[config.mk]
export PLATFORM = ihp-sg13g2
export DESIGN_NAME = peri_irq_ctrl_flat
export DESIGN_NICKNAME = d
export VERILOG_FILES = /design/src/rtl/peri_irq_pkg.sv /design/src/rtl/peri_irq_ctrl_if.sv /design/src/rtl/peri_irq_gateway.sv /design/src/rtl/peri_irq_ctrl.sv /design/src/flat_wrapper.sv
export SDC_FILE = /design/constraint.sdc
export NUM_CORES = 1
export LEC_CHECK = 0
export BUFFER_PORTS_ARGS = -buffer_cell sg13g2_buf_1
export CORE_MARGIN = 17
export CORE_UTILIZATION = 40
export DETAILED_ROUTE_END_ITERATION = 16
export GPL_TIMING_DRIVEN = 0
export PLACE_DENSITY = 0.71
export SETUP_SLACK_MARGIN = 0.15
export SLEW_MARGIN = 20
export SYNTH_ARGS = -nofsm -noshare
export SYNTH_HDL_FRONTEND = slang
export SYNTH_SLANG_ARGS = --single-unit
[constraint.sdc]
create_clock -name clk -period 3.8 [get_ports clk]
set_input_delay 0.57 -clock clk [delete_from_list [all_inputs] [get_ports clk]]
set_output_delay 0.57 -clock clk [all_outputs]
set_load 0.02 [all_outputs]
[src/rtl/peri_irq_pkg.sv]
// Shared constants for the peripheral interrupt controller: register
// offsets, ID sizing and the index-to-ID mapping.
package peri_irq_pkg;

  localparam int N_SRC_MAX = 31;
  localparam int ID_W      = 5;

  localparam logic [11:0] OFF_PENDING   = 12'h000;
  localparam logic [11:0] OFF_ENABLE    = 12'h004;
  localparam logic [11:0] OFF_TRIGGER   = 12'h008;
  localparam logic [11:0] OFF_THRESHOLD = 12'h00C;
  localparam logic [11:0] OFF_CLAIM     = 12'h010;
  localparam logic [11:0] OFF_PRIO_BASE = 12'h020;

  typedef enum logic [2:0] {
    REG_NONE,
    REG_PENDING,
    REG_ENABLE,
    REG_TRIGGER,
    REG_THRESHOLD,
    REG_CLAIM,
    REG_PRIO
  } reg_sel_e;

  // Source index i is reported to software as ID i+1; ID 0 means "nothing".
  function automatic logic [ID_W-1:0] src_id(input int idx);
    return ID_W'(idx + 1);
  endfunction

endpackage

[src/rtl/peri_irq_ctrl_if.sv]
// APB register-access bundle shared by the CPU side (master) and the
// interrupt controller (slave).
interface apb_intf;
  logic        psel;
  logic        penable;
  logic        pwrite;
  logic [11:0] paddr;
  logic [31:0] pwdata;
  logic [31:0] prdata;
  logic        pready;
  logic        pslverr;

  modport master (
    output psel, penable, pwrite, paddr, pwdata,
    input  prdata, pready, pslverr
  );

  modport slave (
    input  psel, penable, pwrite, paddr, pwdata,
    output prdata, pready, pslverr
  );
endinterface

[src/rtl/peri_irq_gateway.sv]
// Per-source gateway: qualifies the raw line as level or rising edge and
// tracks pending / in-service. Events seen while pending or in service are
// dropped; a claim in the same cycle as a new event wins.
module peri_irq_gateway (
  input  logic clk,
  input  logic rst,
  input  logic src_irq,
  input  logic trigger,
  input  logic claim,
  input  logic complete,
  output logic pending
);

  logic src_d;
  logic in_service;
  logic set;

  assign set = trigger ? (src_irq & ~src_d) : src_irq;

  // Line history plus pending / in-service bookkeeping.
  always_ff @(posedge clk or posedge rst) begin
    if (rst) begin
      src_d      <= 1'b0;
      pending    <= 1'b0;
      in_service <= 1'b0;
    end else begin
      src_d <= src_irq;
      // set is judged against the current in_service, so a complete in the
      // same cycle still blocks it; a level line re-pends one cycle later.
      if (claim)
        pending <= 1'b0;
      else if (set && !in_service)
        pending <= 1'b1;
      if (claim)
        in_service <= 1'b1;
      else if (complete)
        in_service <= 1'b0;
    end
  end

endmodule

[src/rtl/peri_irq_ctrl.sv]
// Peripheral interrupt controller: APB register file, per-source gateways,
// priority arbiter and the registered external interrupt to the CPU.
module peri_irq_ctrl
  import peri_irq_pkg::*;
#(
  parameter int unsigned N_SRC  = 3,
  parameter int unsigned PRIO_W = 3
) (
  input  logic             clk,
  input  logic             rst,
  apb_intf.slave           s_apb_intf,
  input  logic [N_SRC-1:0] src_irq,
  output logic             irq_out
);

  logic              access;
  logic              wr_en;
  logic              rd_en;
  reg_sel_e          reg_sel;
  logic [N_SRC-1:0]  prio_hit;

  logic [N_SRC-1:0]  enable_r;
  logic [N_SRC-1:0]  trigger_r;
  logic [PRIO_W-1:0] threshold_r;
  logic [PRIO_W-1:0] prio_r [N_SRC];

  logic [N_SRC-1:0]  pending;
  logic [ID_W-1:0]   best_id;
  logic [PRIO_W-1:0] best_prio;

  logic              claim_hit;
  logic              complete_hit;
  logic [N_SRC-1:0]  claim_vec;
  logic [N_SRC-1:0]  complete_vec;
  logic [31:0]       rdata;
  logic              unused_pwdata;

  assign access = s_apb_intf.psel & s_apb_intf.penable;
  assign wr_en  = access & s_apb_intf.pwrite;
  assign rd_en  = access & ~s_apb_intf.pwrite;

  // Only the low bits of pwdata carry fields; the rest are don't-care.
  assign unused_pwdata = ^s_apb_intf.pwdata;

  // Address decode; anything not matched stays REG_NONE and errors.
  always_comb begin
    reg_sel  = REG_NONE;
    prio_hit = '0;
    case (s_apb_intf.paddr)
      OFF_PENDING:   reg_sel = REG_PENDING;
      OFF_ENABLE:    reg_sel = REG_ENABLE;
      OFF_TRIGGER:   reg_sel = REG_TRIGGER;
      OFF_THRESHOLD: reg_sel = REG_THRESHOLD;
      OFF_CLAIM:     reg_sel = REG_CLAIM;
      default:       ;
    endcase
    for (int i = 0; i < N_SRC; i++) begin
      if (s_apb_intf.paddr == OFF_PRIO_BASE + 12'(4 * i)) begin
        prio_hit[i] = 1'b1;
        reg_sel     = REG_PRIO;
      end
    end
  end

  // Configuration registers, written at the edge that ends the access.
  always_ff @(posedge clk or posedge rst) begin
    if (rst) begin
      enable_r    <= '0;
      trigger_r   <= '0;
      threshold_r <= '0;
      for (int i = 0; i < N_SRC; i++) prio_r[i] <= '0;
    end else if (wr_en) begin
      case (reg_sel)
        REG_ENABLE:    enable_r    <= s_apb_intf.pwdata[N_SRC-1:0];
        REG_TRIGGER:   trigger_r   <= s_apb_intf.pwdata[N_SRC-1:0];
        REG_THRESHOLD: threshold_r <= s_apb_intf.pwdata[PRIO_W-1:0];
        REG_PRIO: begin
          for (int i = 0; i < N_SRC; i++)
            if (prio_hit[i]) prio_r[i] <= s_apb_intf.pwdata[PRIO_W-1:0];
        end
        default: ;
      endcase
    end
  end

  // Highest-priority eligible source; strict '>' keeps the lowest index on
  // ties. Eligible sources always have prio > 0, so best_prio=0 means empty.
  always_comb begin
    best_id   = '0;
    best_prio = '0;
    for (int i = 0; i < N_SRC; i++) begin
      if (pending[i] && enable_r[i] && (prio_r[i] > threshold_r) &&
          (prio_r[i] > best_prio)) begin
        best_id   = src_id(i);
        best_prio = prio_r[i];
      end
    end
  end

  assign claim_hit    = rd_en && (reg_sel == REG_CLAIM) && (best_id != '0);
  assign complete_hit = wr_en && (reg_sel == REG_CLAIM);

  // One-hot claim/complete strobes; IDs outside 1..N_SRC match nothing.
  always_comb begin
    claim_vec    = '0;
    complete_vec = '0;
    for (int i = 0; i < N_SRC; i++) begin
      claim_vec[i]    = claim_hit && (best_id == src_id(i));
      complete_vec[i] = complete_hit && (s_apb_intf.pwdata[ID_W-1:0] == src_id(i));
    end
  end

  for (genvar g = 0; g < N_SRC; g++) begin : g_gw
    peri_irq_gateway u_gw (
      .clk      (clk),
      .rst      (rst),
      .src_irq  (src_irq[g]),
      .trigger  (trigger_r[g]),
      .claim    (claim_vec[g]),
      .complete (complete_vec[g]),
      .pending  (pending[g])
    );
  end

  // Read mux; unmapped offsets read 0.
  always_comb begin
    rdata = '0;
    case (reg_sel)
      REG_PENDING:   rdata = 32'(pending);
      REG_ENABLE:    rdata = 32'(enable_r);
      REG_TRIGGER:   rdata = 32'(trigger_r);
      REG_THRESHOLD: rdata = 32'(threshold_r);
      REG_CLAIM:     rdata = 32'(best_id);
      REG_PRIO: begin
        for (int i = 0; i < N_SRC; i++)
          if (prio_hit[i]) rdata = 32'(prio_r[i]);
      end
      default: ;
    endcase
  end

  assign s_apb_intf.prdata  = rd_en ? rdata : 32'h0;
  assign s_apb_intf.pslverr = access && (reg_sel == REG_NONE);
  assign s_apb_intf.pready  = 1'b1;

  // Registered external interrupt.
  always_ff @(posedge clk or posedge rst) begin
    if (rst) irq_out <= 1'b0;
    else     irq_out <= (best_id != '0);
  end

endmodule
[src/flat_wrapper.sv]
// flat-port wrapper written by rule: the top's interface ports become plain ports
module peri_irq_ctrl_flat import peri_irq_pkg::*;
#(
  parameter int unsigned N_SRC  = 3,
  parameter int unsigned PRIO_W = 3
)
  (clk, rst, src_irq, irq_out, s_apb_intf_psel, s_apb_intf_penable, s_apb_intf_pwrite, s_apb_intf_paddr, s_apb_intf_pwdata, s_apb_intf_prdata, s_apb_intf_pready, s_apb_intf_pslverr);
  apb_intf s_apb_intf_i ();
  input  logic clk;
  input  logic rst;
  input  logic [N_SRC-1:0] src_irq;
  output logic irq_out;
  input wire logic [$bits(s_apb_intf_i.psel)-1:0] s_apb_intf_psel;
  input wire logic [$bits(s_apb_intf_i.penable)-1:0] s_apb_intf_penable;
  input wire logic [$bits(s_apb_intf_i.pwrite)-1:0] s_apb_intf_pwrite;
  input wire logic [$bits(s_apb_intf_i.paddr)-1:0] s_apb_intf_paddr;
  input wire logic [$bits(s_apb_intf_i.pwdata)-1:0] s_apb_intf_pwdata;
  output wire logic [$bits(s_apb_intf_i.prdata)-1:0] s_apb_intf_prdata;
  output wire logic [$bits(s_apb_intf_i.pready)-1:0] s_apb_intf_pready;
  output wire logic [$bits(s_apb_intf_i.pslverr)-1:0] s_apb_intf_pslverr;
  assign s_apb_intf_i.psel = s_apb_intf_psel;
  assign s_apb_intf_i.penable = s_apb_intf_penable;
  assign s_apb_intf_i.pwrite = s_apb_intf_pwrite;
  assign s_apb_intf_i.paddr = s_apb_intf_paddr;
  assign s_apb_intf_i.pwdata = s_apb_intf_pwdata;
  assign s_apb_intf_prdata = s_apb_intf_i.prdata;
  assign s_apb_intf_pready = s_apb_intf_i.pready;
  assign s_apb_intf_pslverr = s_apb_intf_i.pslverr;
  peri_irq_ctrl #(.N_SRC(N_SRC), .PRIO_W(PRIO_W)) u_core (.clk(clk), .rst(rst), .s_apb_intf(s_apb_intf_i), .src_irq(src_irq), .irq_out(irq_out));
endmodule
[ihp-sg13g2_excerpts/config.mk]
# From ihp-sg13g2/config.mk (excerpt)
# A value set with ?= is a default, which the design's own settings replace.
export DONT_USE_CELLS += \
sg13g2_lgcp_1 \
sg13g2_sighold \
sg13g2_slgcp_1 \
sg13g2_dfrbp_2
export CORE_MARGIN ?= 17.5
export PLACE_DENSITY ?= 0.65
export MIN_ROUTING_LAYER    ?= Metal2
export MAX_ROUTING_LAYER    ?= Metal5
[ihp-sg13g2_excerpts/tech.lef]
# From ihp-sg13g2/lef/sg13g2_tech.lef (excerpt)
LAYER Metal1
  TYPE ROUTING ;
  DIRECTION HORIZONTAL ;
  PITCH 0.42 ;
  WIDTH 0.16 ;
END Metal1
LAYER Metal2
  TYPE ROUTING ;
  DIRECTION VERTICAL ;
  PITCH 0.48 ;
  WIDTH 0.20 ;
END Metal2
LAYER Metal3
  TYPE ROUTING ;
  DIRECTION HORIZONTAL ;
  PITCH 0.42 ;
  WIDTH 0.20 ;
END Metal3
LAYER Metal4
  TYPE ROUTING ;
  DIRECTION VERTICAL ;
  PITCH 0.48 ;
  WIDTH 0.20 ;
END Metal4
LAYER Metal5
  TYPE ROUTING ;
  DIRECTION HORIZONTAL ;
  PITCH 0.42 ;
  WIDTH 0.20 ;
END Metal5
# From ihp-sg13g2/lef/sg13g2_stdcell.lef (excerpt)
SITE CoreSite
  CLASS CORE ;
  SIZE 0.48 BY 3.78 ;
END CoreSite
[ihp-sg13g2_excerpts/setRC.tcl]
# From ihp-sg13g2/setRC.tcl (excerpt)
# kohm/um and pF/um, for estimates until the routed wires are extracted.
set_layer_rc -layer Metal2 -resistance 2.53519E-03 -capacitance 1.69121E-04
set_layer_rc -layer Metal3 -resistance 1.54329E-03 -capacitance 1.82832E-04
set_layer_rc -layer Metal4 -resistance 6.31424E-04 -capacitance 1.66454E-04
set_layer_rc -layer Metal5 -resistance 6.84051E-04 -capacitance 8.57431E-05
set_wire_rc -signal -resistance 2.07259E-03 -capacitance 1.73072E-04
set_wire_rc -clock -resistance 2.48603E-03 -capacitance 1.44812E-04
[ihp-sg13g2_excerpts/cells.lib]
/* An excerpt, not the whole library; the values are those that the flow read. It holds, for a
   selection of cell families, the type with the most instances after synthesis of the first run. It
   also covers part of the worst setup path after synthesis of the first run. Delay tables are given
   for some arcs of that path. Where several tables fit an arc's edges, the slowest sets its delay;
   tables that set no delay on this path are left out. The other tables are samples, cut to their
   first index points. Other cells, attributes and tables are omitted. */
/* ihp-sg13g2/lib/sg13g2_stdcell_typ_1p20V_25C.lib */
library (sg13g2_stdcell_typ_1p20V_25C) {
  delay_model : table_lookup;
  capacitive_load_unit (1,pf);
  leakage_power_unit : "1pW";
  time_unit : "1ns";
  voltage_unit : "1V";
  nom_temperature : 25;
  nom_voltage : 1.2;
  operating_conditions (sg13g2_stdcell_typ_1p20V_25C) {
    process : 1;
    temperature : 25;
    voltage : 1.2;
  }
  lu_table_template (TIMING_DELAY_7x7ds1) {
    variable_1 : input_net_transition;
    variable_2 : total_output_net_capacitance;
  }
  power_lut_template (passive_POWER_7x1ds1) {
    variable_1 : input_transition_time;
  }
  cell (sg13g2_buf_1) {
    area : 7.2576;
    cell_leakage_power : 110.317;
    pin (X) {
      direction : "output";
      function : "A";
    }
    pin (A) {
      direction : "input";
      capacitance : 0.00226339;
    }
  }
  cell (sg13g2_dfrbpq_1) {
    area : 48.9888;
    cell_leakage_power : 510.516;
    pin (Q) {
      direction : "output";
      function : "IQ";
    }
    pin (CLK) {
      direction : "input";
      capacitance : 0.00276968;
      internal_power () {
        rise_power (passive_POWER_7x1ds1) {
          index_1 ("0.0186, 0.0966, 0.174");
          values ( \
            "0.0110468, 0.0106605, 0.0106869" \
          );
        }
      }
    }
    pin (D) {
      direction : "input";
      capacitance : 0.00141962;
    }
    pin (RESET_B) {
      direction : "input";
      capacitance : 0.00508666;
    }
    ff (IQ,IQN) {
      clear : "RESET_B'";
      clocked_on : "CLK";
      next_state : "D";
    }
  }
  cell (sg13g2_nand2_1) {
    area : 7.2576;
    cell_leakage_power : 81.2456;
    pin (Y) {
      direction : "output";
      function : "!(A*B)";
    }
    pin (A) {
      direction : "input";
      capacitance : 0.00288593;
    }
    pin (B) {
      direction : "input";
      capacitance : 0.00297812;
    }
  }
  cell (sg13g2_nand3_1) {
    area : 9.072;
    pin (Y) {
      direction : "output";
      function : "!(A*B*C)";
      timing () {
        related_pin : "B";
        timing_sense : negative_unate;
        timing_type : combinational;
        cell_rise (TIMING_DELAY_7x7ds1) {
          index_1 ("0.0186, 0.0966, 0.174, 0.3294, 0.6408, 1.263, 2.5074");
          index_2 ("0.001, 0.0234, 0.039, 0.0648, 0.108, 0.18, 0.3");
          values ( \
            "0.0295372, 0.0930953, 0.136422, 0.208544, 0.327595, 0.527243, 0.85908", \
            "0.057047, 0.136423, 0.18092, 0.252667, 0.372284, 0.571684, 0.903882", \
            "0.0721303, 0.171405, 0.220565, 0.294749, 0.414805, 0.614123, 0.946171", \
            "0.0919035, 0.226326, 0.287454, 0.373062, 0.500542, 0.702267, 1.03455", \
            "0.116275, 0.306293, 0.388494, 0.499949, 0.652717, 0.873069, 1.21365", \
            "0.142293, 0.409546, 0.527117, 0.676919, 0.880621, 1.15463, 1.53984", \
            "0.164137, 0.535143, 0.703779, 0.922972, 1.20536, 1.57533, 2.06682" \
          );
        }
      }
    }
    pin (A) {
      direction : "input";
      capacitance : 0.00287977;
    }
    pin (B) {
      direction : "input";
      capacitance : 0.00300949;
    }
    pin (C) {
      direction : "input";
      capacitance : 0.00297917;
    }
  }
  cell (sg13g2_o21ai_1) {
    area : 9.072;
    cell_leakage_power : 126.64;
    pin (Y) {
      direction : "output";
      function : "!((A1+A2)*B1)";
      timing () {
        related_pin : "B1";
        timing_sense : negative_unate;
        timing_type : combinational;
        when : "(!A1 * A2)";
        cell_fall (TIMING_DELAY_7x7ds1) {
          index_1 ("0.0186, 0.0966, 0.174, 0.3294, 0.6408, 1.263, 2.5074");
          index_2 ("0.001, 0.0234, 0.039, 0.0648, 0.108, 0.18, 0.3");
          values ( \
            "0.0305325, 0.125421, 0.189685, 0.295857, 0.473533, 0.769475, 1.2627", \
            "0.0513187, 0.164905, 0.230136, 0.336448, 0.514298, 0.81075, 1.30396", \
            "0.0623565, 0.198658, 0.268314, 0.376429, 0.554242, 0.850408, 1.34397", \
            "0.0764785, 0.250706, 0.332275, 0.450627, 0.633447, 0.929889, 1.42266", \
            "0.0946925, 0.325776, 0.429484, 0.57201, 0.778373, 1.08925, 1.58432", \
            "0.116567, 0.429012, 0.565673, 0.750947, 1.00547, 1.36629, 1.89842", \
            "0.139551, 0.558188, 0.747135, 0.995308, 1.33004, 1.78661, 2.42144" \
          );
        }
      }
    }
    pin (A1) {
      direction : "input";
      capacitance : 0.00337155;
    }
    pin (A2) {
      direction : "input";
      capacitance : 0.0033406;
    }
    pin (B1) {
      direction : "input";
      capacitance : 0.00320963;
    }
  }
}
# Use of the excerpt's cells after synthesis of the first run
[synth_cells_by_type] cell_type="buf_1" count=33 total_area_um2=239.5
[synth_cells_by_type] cell_type="dfrbpq_1" count=28 total_area_um2=1371.7
[synth_cells_by_type] cell_type="nand2_1" count=26 total_area_um2=188.7
[synth_cells_by_type] cell_type="o21ai_1" count=23 total_area_um2=208.7
[synth_cells_by_type] cell_type="nand3_1" count=15 total_area_um2=136.1
[synth_cells_by_type] cell_type="other types (26)" count=114 total_area_um2=1262.6
[synth_cells_by_type] cell_type="all cells" count=239 total_area_um2=3407.2

# Cell delays on the worst setup path before layout of the first run
# OpenSTA, ideal clock, no wires.
[synth_path_start] kind="in2out" input_arrival_ns=0.5700
[synth_arcs] cell_type="nor4_2" pins="A -> Y" edges="fall -> rise" in_slew_ns=0.0000 fanout=3 load_pF=0.0088 arc_delay_ns=0.1518 t_out_ns=0.7218
[synth_arcs] cell_type="nand4_1" pins="C -> Y" edges="rise -> fall" in_slew_ns=0.1345 fanout=3 load_pF=0.0106 arc_delay_ns=0.1937 t_out_ns=0.9154
[synth_arcs] cell_type="nor3_2" pins="C -> Y" edges="fall -> rise" in_slew_ns=0.1573 fanout=5 load_pF=0.0141 arc_delay_ns=0.1456 t_out_ns=1.0610
[synth_arcs] cell_type="nor2b_1" pins="B_N -> Y" edges="rise -> rise" in_slew_ns=0.1408 fanout=1 load_pF=0.0033 arc_delay_ns=0.1312 t_out_ns=1.1922
[synth_arcs] cell_type="o21ai_1" pins="B1 -> Y" edges="rise -> fall" in_slew_ns=0.0561 fanout=2 load_pF=0.0056 arc_delay_ns=0.0619 t_out_ns=1.2541
[synth_arcs] cell_type="a21o_1" pins="A2 -> X" edges="fall -> fall" in_slew_ns=0.0586 fanout=1 load_pF=0.0029 arc_delay_ns=0.1221 t_out_ns=1.3762
[synth_arcs] cell_type="nand3_1" pins="B -> Y" edges="fall -> rise" in_slew_ns=0.0282 fanout=1 load_pF=0.0200 arc_delay_ns=0.0885 t_out_ns=1.4647
[synth_capture] t_arrival_ns=1.4647 required_time_ns=3.2300 setup_slack_ns=1.7653

==> results of run 1 <==
-- cells in the final DEF, fill, tap and decap left out, types with 5 or more instances in the layout --
cell type,netlist,layout
nor2_1,10,10
and2_1,5,5
a21oi_1,12,12
a22oi_1,6,6
inv_1,15,15
o21ai_1,23,23
tielo,1,29
buf_4,0,5
nand3_1,15,15
nand2b_1,10,10
buf_1,33,71
dfrbpq_1,28,28
nand2_1,26,26
mux2_1,9,9
nor2b_1,7,7
-- worst reg2reg max path, delay by kind of cell, from the launching register on --
family	cells	stage delay, ns
buffers and inverters	2	0.26
muxes	1	0.20
and+or+nand+nor	1	0.10
AOI/OAI and AO/OA	4	0.62
DFF	1	0.17
-- path summary, 6_finish.rpt --
kind | endpoint | slack [ns] | depth (start not counted)
max in group asynchronous | u_core.enable_r[0] | 2.64 | 5
worst max register to register | u_core.g_gw[2].u_gw.pending | 2.34 | 8
worst min register to register | u_core.g_gw[1].u_gw.in_service | 0.30 | 2
min in group asynchronous | u_core.prio_r[8] | 0.70 | 3
worst min-delay path | u_core.g_gw[1].u_gw.in_service | 0.30 | 2
worst max-delay path | s_apb_intf_prdata[0] | 1.39 | 9
-- power by group through the flow --
stage	clock, mW	sequential (mW)	combinational [mW]
global placement	0	0.397	0.0464
global route	0.125	0.391	0.0563
detailed placement	0	0.397	0.0488
CTS	0.115	0.391	0.0489
floorplan	0	0.397	0.0337
finish	0.109	0.392	0.0509
-- sequential cells by signal (all words and copies together), names as in the netlist --
| name | cells |
|---|---|
| u_core.prio_r | 9 |
| u_core.enable_r | 3 |
| u_core.g_gw.u_gw.in_service | 3 |
| u_core.g_gw.u_gw.pending | 3 |
| u_core.g_gw.u_gw.src_d | 3 |
| u_core.threshold_r | 3 |
| u_core.trigger_r | 3 |
| u_core.irq_out | 1 |
-- Yosys cell counts (all sizes together) (4+ instances only) --
master	instances	share of area
nor2b	7	0.019
nor4	5	0.022
and2	5	0.013
o21ai	23	0.061
buf	36	0.078
nor2	10	0.021
dfrbpq	28	0.40
a221oi	4	0.017
nand3	15	0.040
a21o	4	0.015
a21oi	14	0.040
nand2	26	0.055
nand2b	11	0.031
inv	15	0.024
mux2	9	0.048
a22oi	6	0.019
-- stage by stage --
stage	instances	total power, mW	hold slack, ns	setup WS (ns)	util
floorplan	267	0.431	0.266	1.77	-
global placement	295	0.444	0.282	1.38	0.478
detailed placement	305	0.446	0.288	1.37	0.488
CTS	310	0.555	0.302	1.36	0.497
global route	310	0.572	0.321	1.24	0.497
finish	310	0.552	0.298	1.39	0.497
-- layout make-up --
cell class	count	area [um^2]
plain buffers	36	267
flip-flops and latches	28	1370
repair buffers	38	276
tie cells	30	218
clock buffers	5	72.6
inverters	15	81.6
multi-input cells	158	1670
fillers	498	4010
-- layer usage --
metal,share of wire,vias up
Metal1,-,946
Metal2,0.53,774
Metal3,0.44,37
Metal4,0.029,2
Metal5,0.0021,-
-- cell families after synthesis --
logic type	after synthesis	share of synthesized area
flip-flops	28	0.403
AO/OA/AOI/OAI	51	0.153
AND/OR/NAND/NOR	95	0.257
other	2	0.00426
multiplexers	12	0.0815
buffers and inverters	51	0.102
==> impl_metrics.ini, run 1 <==
[global_route]
grt-ovfl-total = 0
metal3_usage = 0.109
globalRoutemetal2Util = 0.177
grt_pass1_wl_mm = 12.1
grt_max_degree = 9
metal4_usage = 0
gr-max-usage-layer = Metal2
antenna_found_initial = 0
track_usage = 0.0694
grt_pass1_vias = 1784

[synthesis]
yosysWarnings = 1
synth_ff_type = dfrbpq_1
synth_area_um2 = 3410
postSynthAreaPerCell_um2 = 14.3
synthCells = 239
seq_area_frac_synth = 0.403
ys_types = 31
ys_ff_latch = 28

[clock_network]
cts_setup_buffers = 0
cts.path.max_buffers = 2
numClockSinks = 28
cts_made_buffers = 5
hold_buffers = 0
cts_htree_levels = 2
cts_resized = 0
cts-root-buf = buf_4
clock_latency_ns = 0.20
cts_tree = done
path_clk_slew_ns = 0.05

[sta]
max_slew_margin = 0.895
slew_violations = 0
fmax_mhz = 415
final_period_minus_worst_setup_slack_ns = 2.41
setup_viol = 0
worstMarginPinSlew_ns = 0.263
finClkSkew_ns = 0.00759
final-hold-violation-count = 0
final.setup.tns_ns = 0
period_share = 0.634
rsz0062_at_grt = no
drv_fanout = 0

[route]
metal2_length_mm = 4.06
drt_iter0_drc = 184
antenna_left = 0
drc = 0
vias_per_cell = 5.67
post_drt_wl_per_cell_um = 24.8
dr_total_vias = 1759
first_pass_iters = 4
drt_wl_total_mm = 7.70
dr_wl_metal3_mm = 3.40
wl_metal4_um = 221

[floorplan]
well_tap_count = 0
ioPinCount = 87
core_area_um2 = 7970
die_w_um = 126
rows = 23
die_y_um = 126
die-area_um2 = 16000
start_util = 0.427

[pwr]
sw_frac_of_total = 0.172
peakVddDrop_mv = 2.67
switchingPower_mw = 0.0951
power_per_cell_area_nw_per_um2 = 139
clockPowerShare = 0.198
power_leakage_nw = 258
seqPwrFrac = 0.710
power_frac_comb = 0.092
intPower_mw = 0.457

[worst_setup_path]
cpPeakStageDelay_ns = 0.27
startpoint = s_apb_intf_paddr[3]
slowest_stage = nand4_1
path_buf_inv = 2
critPathKind = in2out
path_cells = buf_1 -> nor4_2 -> nand4_1 -> nor3_2 -> nor2b_1 -> o21ai_1 -> a21o_1 -> nand3_1 -> buf_1
cp.arrival_ns = 1.84
cp_common_cell = buf_1
cp_max_fo = 5
end_kind = output port
cp-start-kind = primary input
critPathTopFamily = simple AND/OR/NAND/NOR gates
required_ns = 3.23
r2r_start = u_core.threshold_r[1]

[outcome]
outcome = completed

[placed_design]
place.gp.congestion = 0.505
placed_area_um2 = 3890
portBuffers = 28
dp_hpwl_mm = 6.27

[flow_run]
maxCapViolCount = 0

[final_layout]
final_nets = 364
final_area_um2 = 3960
syn_to_final_growth_pct = 16.2
drive_above_1_share = 0.0452
diodes = 0

[worst_hold_path]
min-delay-start = u_core.g_gw[1].u_gw.in_service
hold_class = reg2reg
Note: power is estimated with default switching activity, not from simulation.
==> run 2: changes to the inputs <==
--- a/config.mk
+++ b/config.mk
@@ -5,12 +5,13 @@
 export SDC_FILE = /design/constraint.sdc
 export NUM_CORES = 1
 export LEC_CHECK = 0
+export ABC_AREA = 1
 export BUFFER_PORTS_ARGS = -buffer_cell sg13g2_buf_1
 export CORE_MARGIN = 17
 export CORE_UTILIZATION = 40
 export DETAILED_ROUTE_END_ITERATION = 16
 export GPL_TIMING_DRIVEN = 0
-export PLACE_DENSITY = 0.71
+export PLACE_DENSITY = 0.74
 export SETUP_SLACK_MARGIN = 0.15
 export SLEW_MARGIN = 20
 export SYNTH_ARGS = -nofsm -noshare
==> constraint.sdc (replaced) <==
create_clock -name clk -period 2.16 [get_ports clk]
set_input_delay 0.324 -clock clk [delete_from_list [all_inputs] [get_ports clk]]
set_output_delay 0.324 -clock clk [all_outputs]
set_load 0.02 [all_outputs]
==> run 2 against run 1 <==
Effect of this change: clock skew down 0.0045 ns; worst hold slack worse by 0.080 ns; critical path type is now reg2out; synthesized cell count up 16%; flip-flop and latch count unchanged; global-route usage down 0.65 points; via count up 4.9%; largest cell class unchanged; highest routed layer unchanged; total power up 73%; combinational power up 45%; die area up 0.55%; largest power group unchanged; routed wire length down 9.9%; sequential power up 77%; count of clock-buffer cells in the layout unchanged.
==> impl_metrics.ini, run 2 <==
[synthesis]
synthCells = 277
synth.top_cell.area_share = 0.400
yosysTopAreaCell = dfrbpq_1
synth_area_um2 = 3430
yosys-top-cells-count = nand2_1, buf_1, nor2_1, dfrbpq_1, inv_1
yosysWarnings = 1
synthTopCellsByArea = dfrbpq_1, nand2_1, o21ai_1
ys_ff_latch = 28
yosysMostFrequentCell = nand2_1
ys_types = 27
synth_ff_type = dfrbpq_1
postSynthAreaPerCell_um2 = 12.4
seq_area_frac_synth = 0.400

[clock_network]
cts.path.max_buffers = 2
path_clk_slew_ns = 0.05
cts_tree = done
cts-root-buf = buf_4
hold_buffers = 0
cts_htree_levels = 2
cts_made_buffers = 5
clock_latency_ns = 0.20
numClockSinks = 28

[sta]
fmax_mhz = 546
slew_violations = 0
whs_ns = 0.218
max_slew_margin = 0.883
rsz0062_at_grt = no
drv_fanout = 0
finClkSkew_ns = 0.00311
final_period_minus_worst_setup_slack_ns = 1.83
final-hold-violation-count = 0
final.setup.tns_ns = 0
period_share = 0.848
worstMarginPinSlew_ns = 0.294
setup_viol = 0

[worst_setup_path]
end_kind = output port
cp.arrival_ns = 1.51
critPathKind = reg2out
cp_common_cell = nor2_1
cp-start-kind = flop
slowest_stage = dfrbpq_2
cp_max_fo = 7
path_cells = inv_4 -> nor2_1 -> nor2_2 -> nand2_2 -> nand2_2 -> nor2_1 -> nor2_1 -> nand2_1 -> nand2_2 -> nand2_2 -> inv_1 -> a21oi_2 -> nor2_1 -> nor2_1 -> nor2_1 -> buf_1
required_ns = 1.84
cpPeakStageDelay_ns = 0.25

[flow_run]
maxCapViolCount = 0

[final_layout]
top_register = u_core.prio_r
drive_above_1_share = 0.101
syn_to_final_growth_pct = 15.9
diodes = 0
largest_reg_flops = 9
final_common_cell = buf_1
final_nets = 400
final_cell_mix = buf_1, nand2_1, tielo

[global_route]
antenna_found_initial = 0
grt_max_degree = 9
grt_pass1_wl_mm = 11.3
grt_pass1_vias = 1860
grt-ovfl-total = 0
track_usage = 0.0630

[route]
drc = 0
first_pass_iters = 4
vias_per_cell = 5.34
post_drt_wl_per_cell_um = 20.0
dr_total_vias = 1846
drt_iter0_drc = 117
drt_wl_total_mm = 6.93
antenna_left = 0

[worst_hold_path]
hold_class = in2reg

[pwr]
power_leakage_nw = 285
power_per_cell_area_nw_per_um2 = 240
finalPower_mw = 0.957
peakVddDrop_mv = 2.86

[floorplan]
well_tap_count = 0
start_util = 0.411
die-area_um2 = 16000
ioPinCount = 87
die_w_um = 127
rows = 24
die_y_um = 127
core_area_um2 = 8360

[placed_design]
place.gp.congestion = 0.553
portBuffers = 29
dp_hpwl_mm = 5.86

[outcome]
outcome = completed
run 2: area by class of cell:
class	count	area [um^2]
inverters	36	229
clock buffers	5	72.6
tie cells	30	218
flip-flops and latches	28	1380
multi-input cells	181	1600
plain buffers	30	218
repair buffers	36	263
fillers	517	4380
run 2: cells by family (layout without fill, tap and decap cells):
logic type / after synthesis / in the layout / share of synthesized area
AND/OR/NAND/NOR: 132 / 132 / 0.325
buffers and inverters: 66 / 107 / 0.130
AO/OA/AOI/OAI: 49 / 49 / 0.141
flip-flops: 28 / 28 / 0.400
other: 2 / 30 / 0.00423
run 2: what timing repair did:
| action | in CTS | in global routing |
|---|---|---|
| endpoints found under the setup margin | 0 | 2 |
| setup buffers | 0 | 2 |
| gates resized for setup | 0 | 4 |
run 2: worst max-delay path: cells and delay by family (launching register included):
family          cells  cell delay [ns]
simple gates       12             0.73
buf+inv             3             0.21
compound gates      1             0.11
flops               1             0.25
run 2: power breakdown:
part / total [mW] / switching (mW) / internal (mW)
clock: 0.190 / 0.104 / 0.0857
sequential: 0.692 / 0.000816 / 0.691
combinational: 0.0740 / 0.0511 / 0.0229
run 2: layer usage:
| layer | up-vias | global-route usage | wire [um] |
|---|---|---|---|
| Metal4 | 2 | 0.00119 | 428 |
| Metal3 | 68 | 0.0968 | 3010 |
| Metal5 | - | 0 | 7 |
| Metal2 | 782 | 0.162 | 3480 |
| Metal1 | 994 | - | - |
run 2: path summary, 6_finish.rpt:
path,startpoint,to,slack (ns),cells after the start
max,u_core.prio_r[7],s_apb_intf_prdata[1],0.33,16
min in group asynchronous,rst,u_core.prio_r[8],0.62,4
min reg2reg,u_core.g_gw[2].u_gw.in_service,u_core.g_gw[2].u_gw.in_service,0.31,2
max in group asynchronous,rst,u_core.prio_r[3],1.41,4
min,src_irq[1],u_core.g_gw[1].u_gw.src_d,0.22,1
max reg2reg,u_core.threshold_r[2],u_core.g_gw[2].u_gw.pending,0.77,13
run 2: per-stage QoR:
step	setup slack (ns)	std cells	utilization	cell area (um^2)
after floorplan	0.674	305	-	3640
after global placement	0.317	334	0.460	3850
after detailed placement	0.296	339	0.464	3880
after CTS	0.197	344	0.473	3960
after global routing	0.166	346	0.476	3980
final	0.328	346	0.476	3980
==> run 3: changes to the inputs <==
--- a/config.mk
+++ b/config.mk
@@ -11,7 +11,7 @@
 export CORE_UTILIZATION = 40
 export DETAILED_ROUTE_END_ITERATION = 16
 export GPL_TIMING_DRIVEN = 0
-export PLACE_DENSITY = 0.74
+export PLACE_DENSITY = 0.71
 export SETUP_SLACK_MARGIN = 0.15
 export SLEW_MARGIN = 20
 export SYNTH_ARGS = -nofsm -noshare
==> constraint.sdc (replaced) <==
create_clock -name clk -period 1.9 [get_ports clk]
set_input_delay 0.285 -clock clk [delete_from_list [all_inputs] [get_ports clk]]
set_output_delay 0.285 -clock clk [all_outputs]
set_load 0.02 [all_outputs]
==> run 3 against run 2 <==
Effect of this change: flip-flop and latch count unchanged; total power increased by 13%; clock skew increased by 0.0019 ns; sequential power increased by 14%; largest power group unchanged; highest routed layer is now Metal4.
==> impl_metrics.ini, run 3 (synthesis results as in run 2) <==
[sta]
final_period_minus_worst_setup_slack_ns = 1.75
finClkSkew_ns = 0.00503
fmax_mhz = 572
final-hold-violation-count = 0
rsz0062_at_grt = yes
drv_fanout = 0
worstMarginPinSlew_ns = 0.288
worst_slack_ns = 0.153
setup_viol = 0
slew_violations = 0
max_slew_margin = 0.885
final.setup.tns_ns = 0
period_share = 0.920

[route]
drc = 0
post_drt_wl_per_cell_um = 20.2
drt_iter0_drc = 95
vias_per_cell = 5.17
first_pass_iters = 4
antenna_left = 0
dr_total_vias = 1894
drt_wl_total_mm = 7.40

[final_layout]
largest_reg_flops = 9
drive_above_1_share = 0.178
top_register = u_core.prio_r
diodes = 0
syn_to_final_growth_pct = 23.4
final_common_cell = buf_1
finalNonFillerCells = 366
final_cell_mix = buf_1, nand2_1, tielo
final_nets = 420

[worst_setup_path]
required_ns = 1.62
cp-start-kind = flop
cp_max_fo = 5
end_kind = output port
critPathKind = reg2out
cp.arrival_ns = 1.46

[floorplan]
core_area_um2 = 8360
ioPinCount = 87
well_tap_count = 0
die-area_um2 = 16000
die_y_um = 127
die_w_um = 127
rows = 24
start_util = 0.411

[global_route]
metal4_usage = 0
antenna_found_initial = 0
grt-ovfl-total = 0
grt_max_degree = 9
grt_pass1_wl_mm = 11.0
globalRoutemetal2Util = 0.159
grt_pass1_vias = 1793
metal3_usage = 0.0957
gr-max-usage-layer = Metal2
track_usage = 0.0618

[pwr]
finalPower_mw = 1.09
peakVddDrop_mv = 7.83
power_leakage_nw = 268
power_per_cell_area_nw_per_um2 = 256

[placed_design]
dp_hpwl_mm = 5.76
dp_slack_ns = 0.125
place.gp.congestion = 0.558
dp_cells = 339
portBuffers = 29

[outcome]
outcome = completed

[clock_network]
clock_latency_ns = 0.20
cts_tree = done
hold_buffers = 0
numClockSinks = 28
cts.path.max_buffers = 2
path_clk_slew_ns = 0.05
cts_htree_levels = 2
cts_made_buffers = 5
cts-root-buf = buf_4

[flow_run]
maxCapViolCount = 0

[worst_hold_path]
hold_class = in2reg
## run 3: worst paths after layout
kind | start | end | slack, ns | depth (start not counted)
worst min-delay path | src_irq[1] | u_core.g_gw[1].u_gw.src_d | 0.18 | 1
max in group asynchronous | rst | u_core.irq_out | 0.94 | 5
worst max-delay path | u_core.threshold_r[2] | s_apb_intf_prdata[0] | 0.15 | 12
min in group asynchronous | rst | u_core.trigger_r[1] | 0.43 | 3
worst min register to register | u_core.g_gw[2].u_gw.in_service | u_core.g_gw[2].u_gw.in_service | 0.30 | 2
worst max register to register | u_core.threshold_r[2] | u_core.g_gw[2].u_gw.pending | 0.57 | 12
## run 3: layer usage
metal | vias to the layer above | wire length, um | part of all wire
Metal1 | 1041 | - | -
Metal2 | 810 | 4110 | 0.56
Metal3 | 43 | 3140 | 0.42
Metal4 | 0 | 153 | 0.021
Metal5 | - | 0 | 0
## run 3: power breakdown
| group | internal [mW] | switching, mW | total (mW) |
|---|---|---|---|
| registers | 0.787 | 0.000957 | 0.788 |
| clock network | 0.0973 | 0.114 | 0.212 |
| logic | 0.0262 | 0.0589 | 0.0851 |
| total | 0.911 | 0.174 | 1.09 |
## run 3: final cells by class
type	count	area, um^2
Clock buffer	5	72.6
Fill cell	537	4130
Inverter	36	236
Timing Repair Buffer	56	426
Multi-Input combinational cell	181	1680
Tie cell	30	218
Sequential cell	28	1390
Buffer	30	218
## run 3: worst max-delay path, cell delays in order (launching register included)
cell,delay [ns]
dfrbpq_2,0.21
buf_1,0.08
a21oi_2,0.12
buf_1,0.10
buf_1,0.07
nand4_1,0.14
nand2_2,0.07
nand2_2,0.06
nand2_2,0.04
nand2_2,0.06
nand4_1,0.08
nand3_1,0.12
buf_2,0.12
## run 3: through the flow
| stage | cell area, um^2 | hold slack [ns] | util |
|---|---|---|---|
| finish | 4230 | 0.177 | 0.507 |
| global placement | 3850 | 0.294 | 0.460 |
| CTS | 4040 | 0.171 | 0.484 |
| floorplan | 3640 | 0.271 | - |
| detailed placement | 3880 | 0.284 | 0.464 |
| global route | 4230 | 0.157 | 0.507 |
## run 3: repair_timing
| item | in CTS | in global routing |
|---|---|---|
| gates resized for setup | 9 | 26 |
| setup endpoints to repair | 2 | 2 |
| setup buffers | 9 | 13 |
| pin swaps | 0 | 13 |
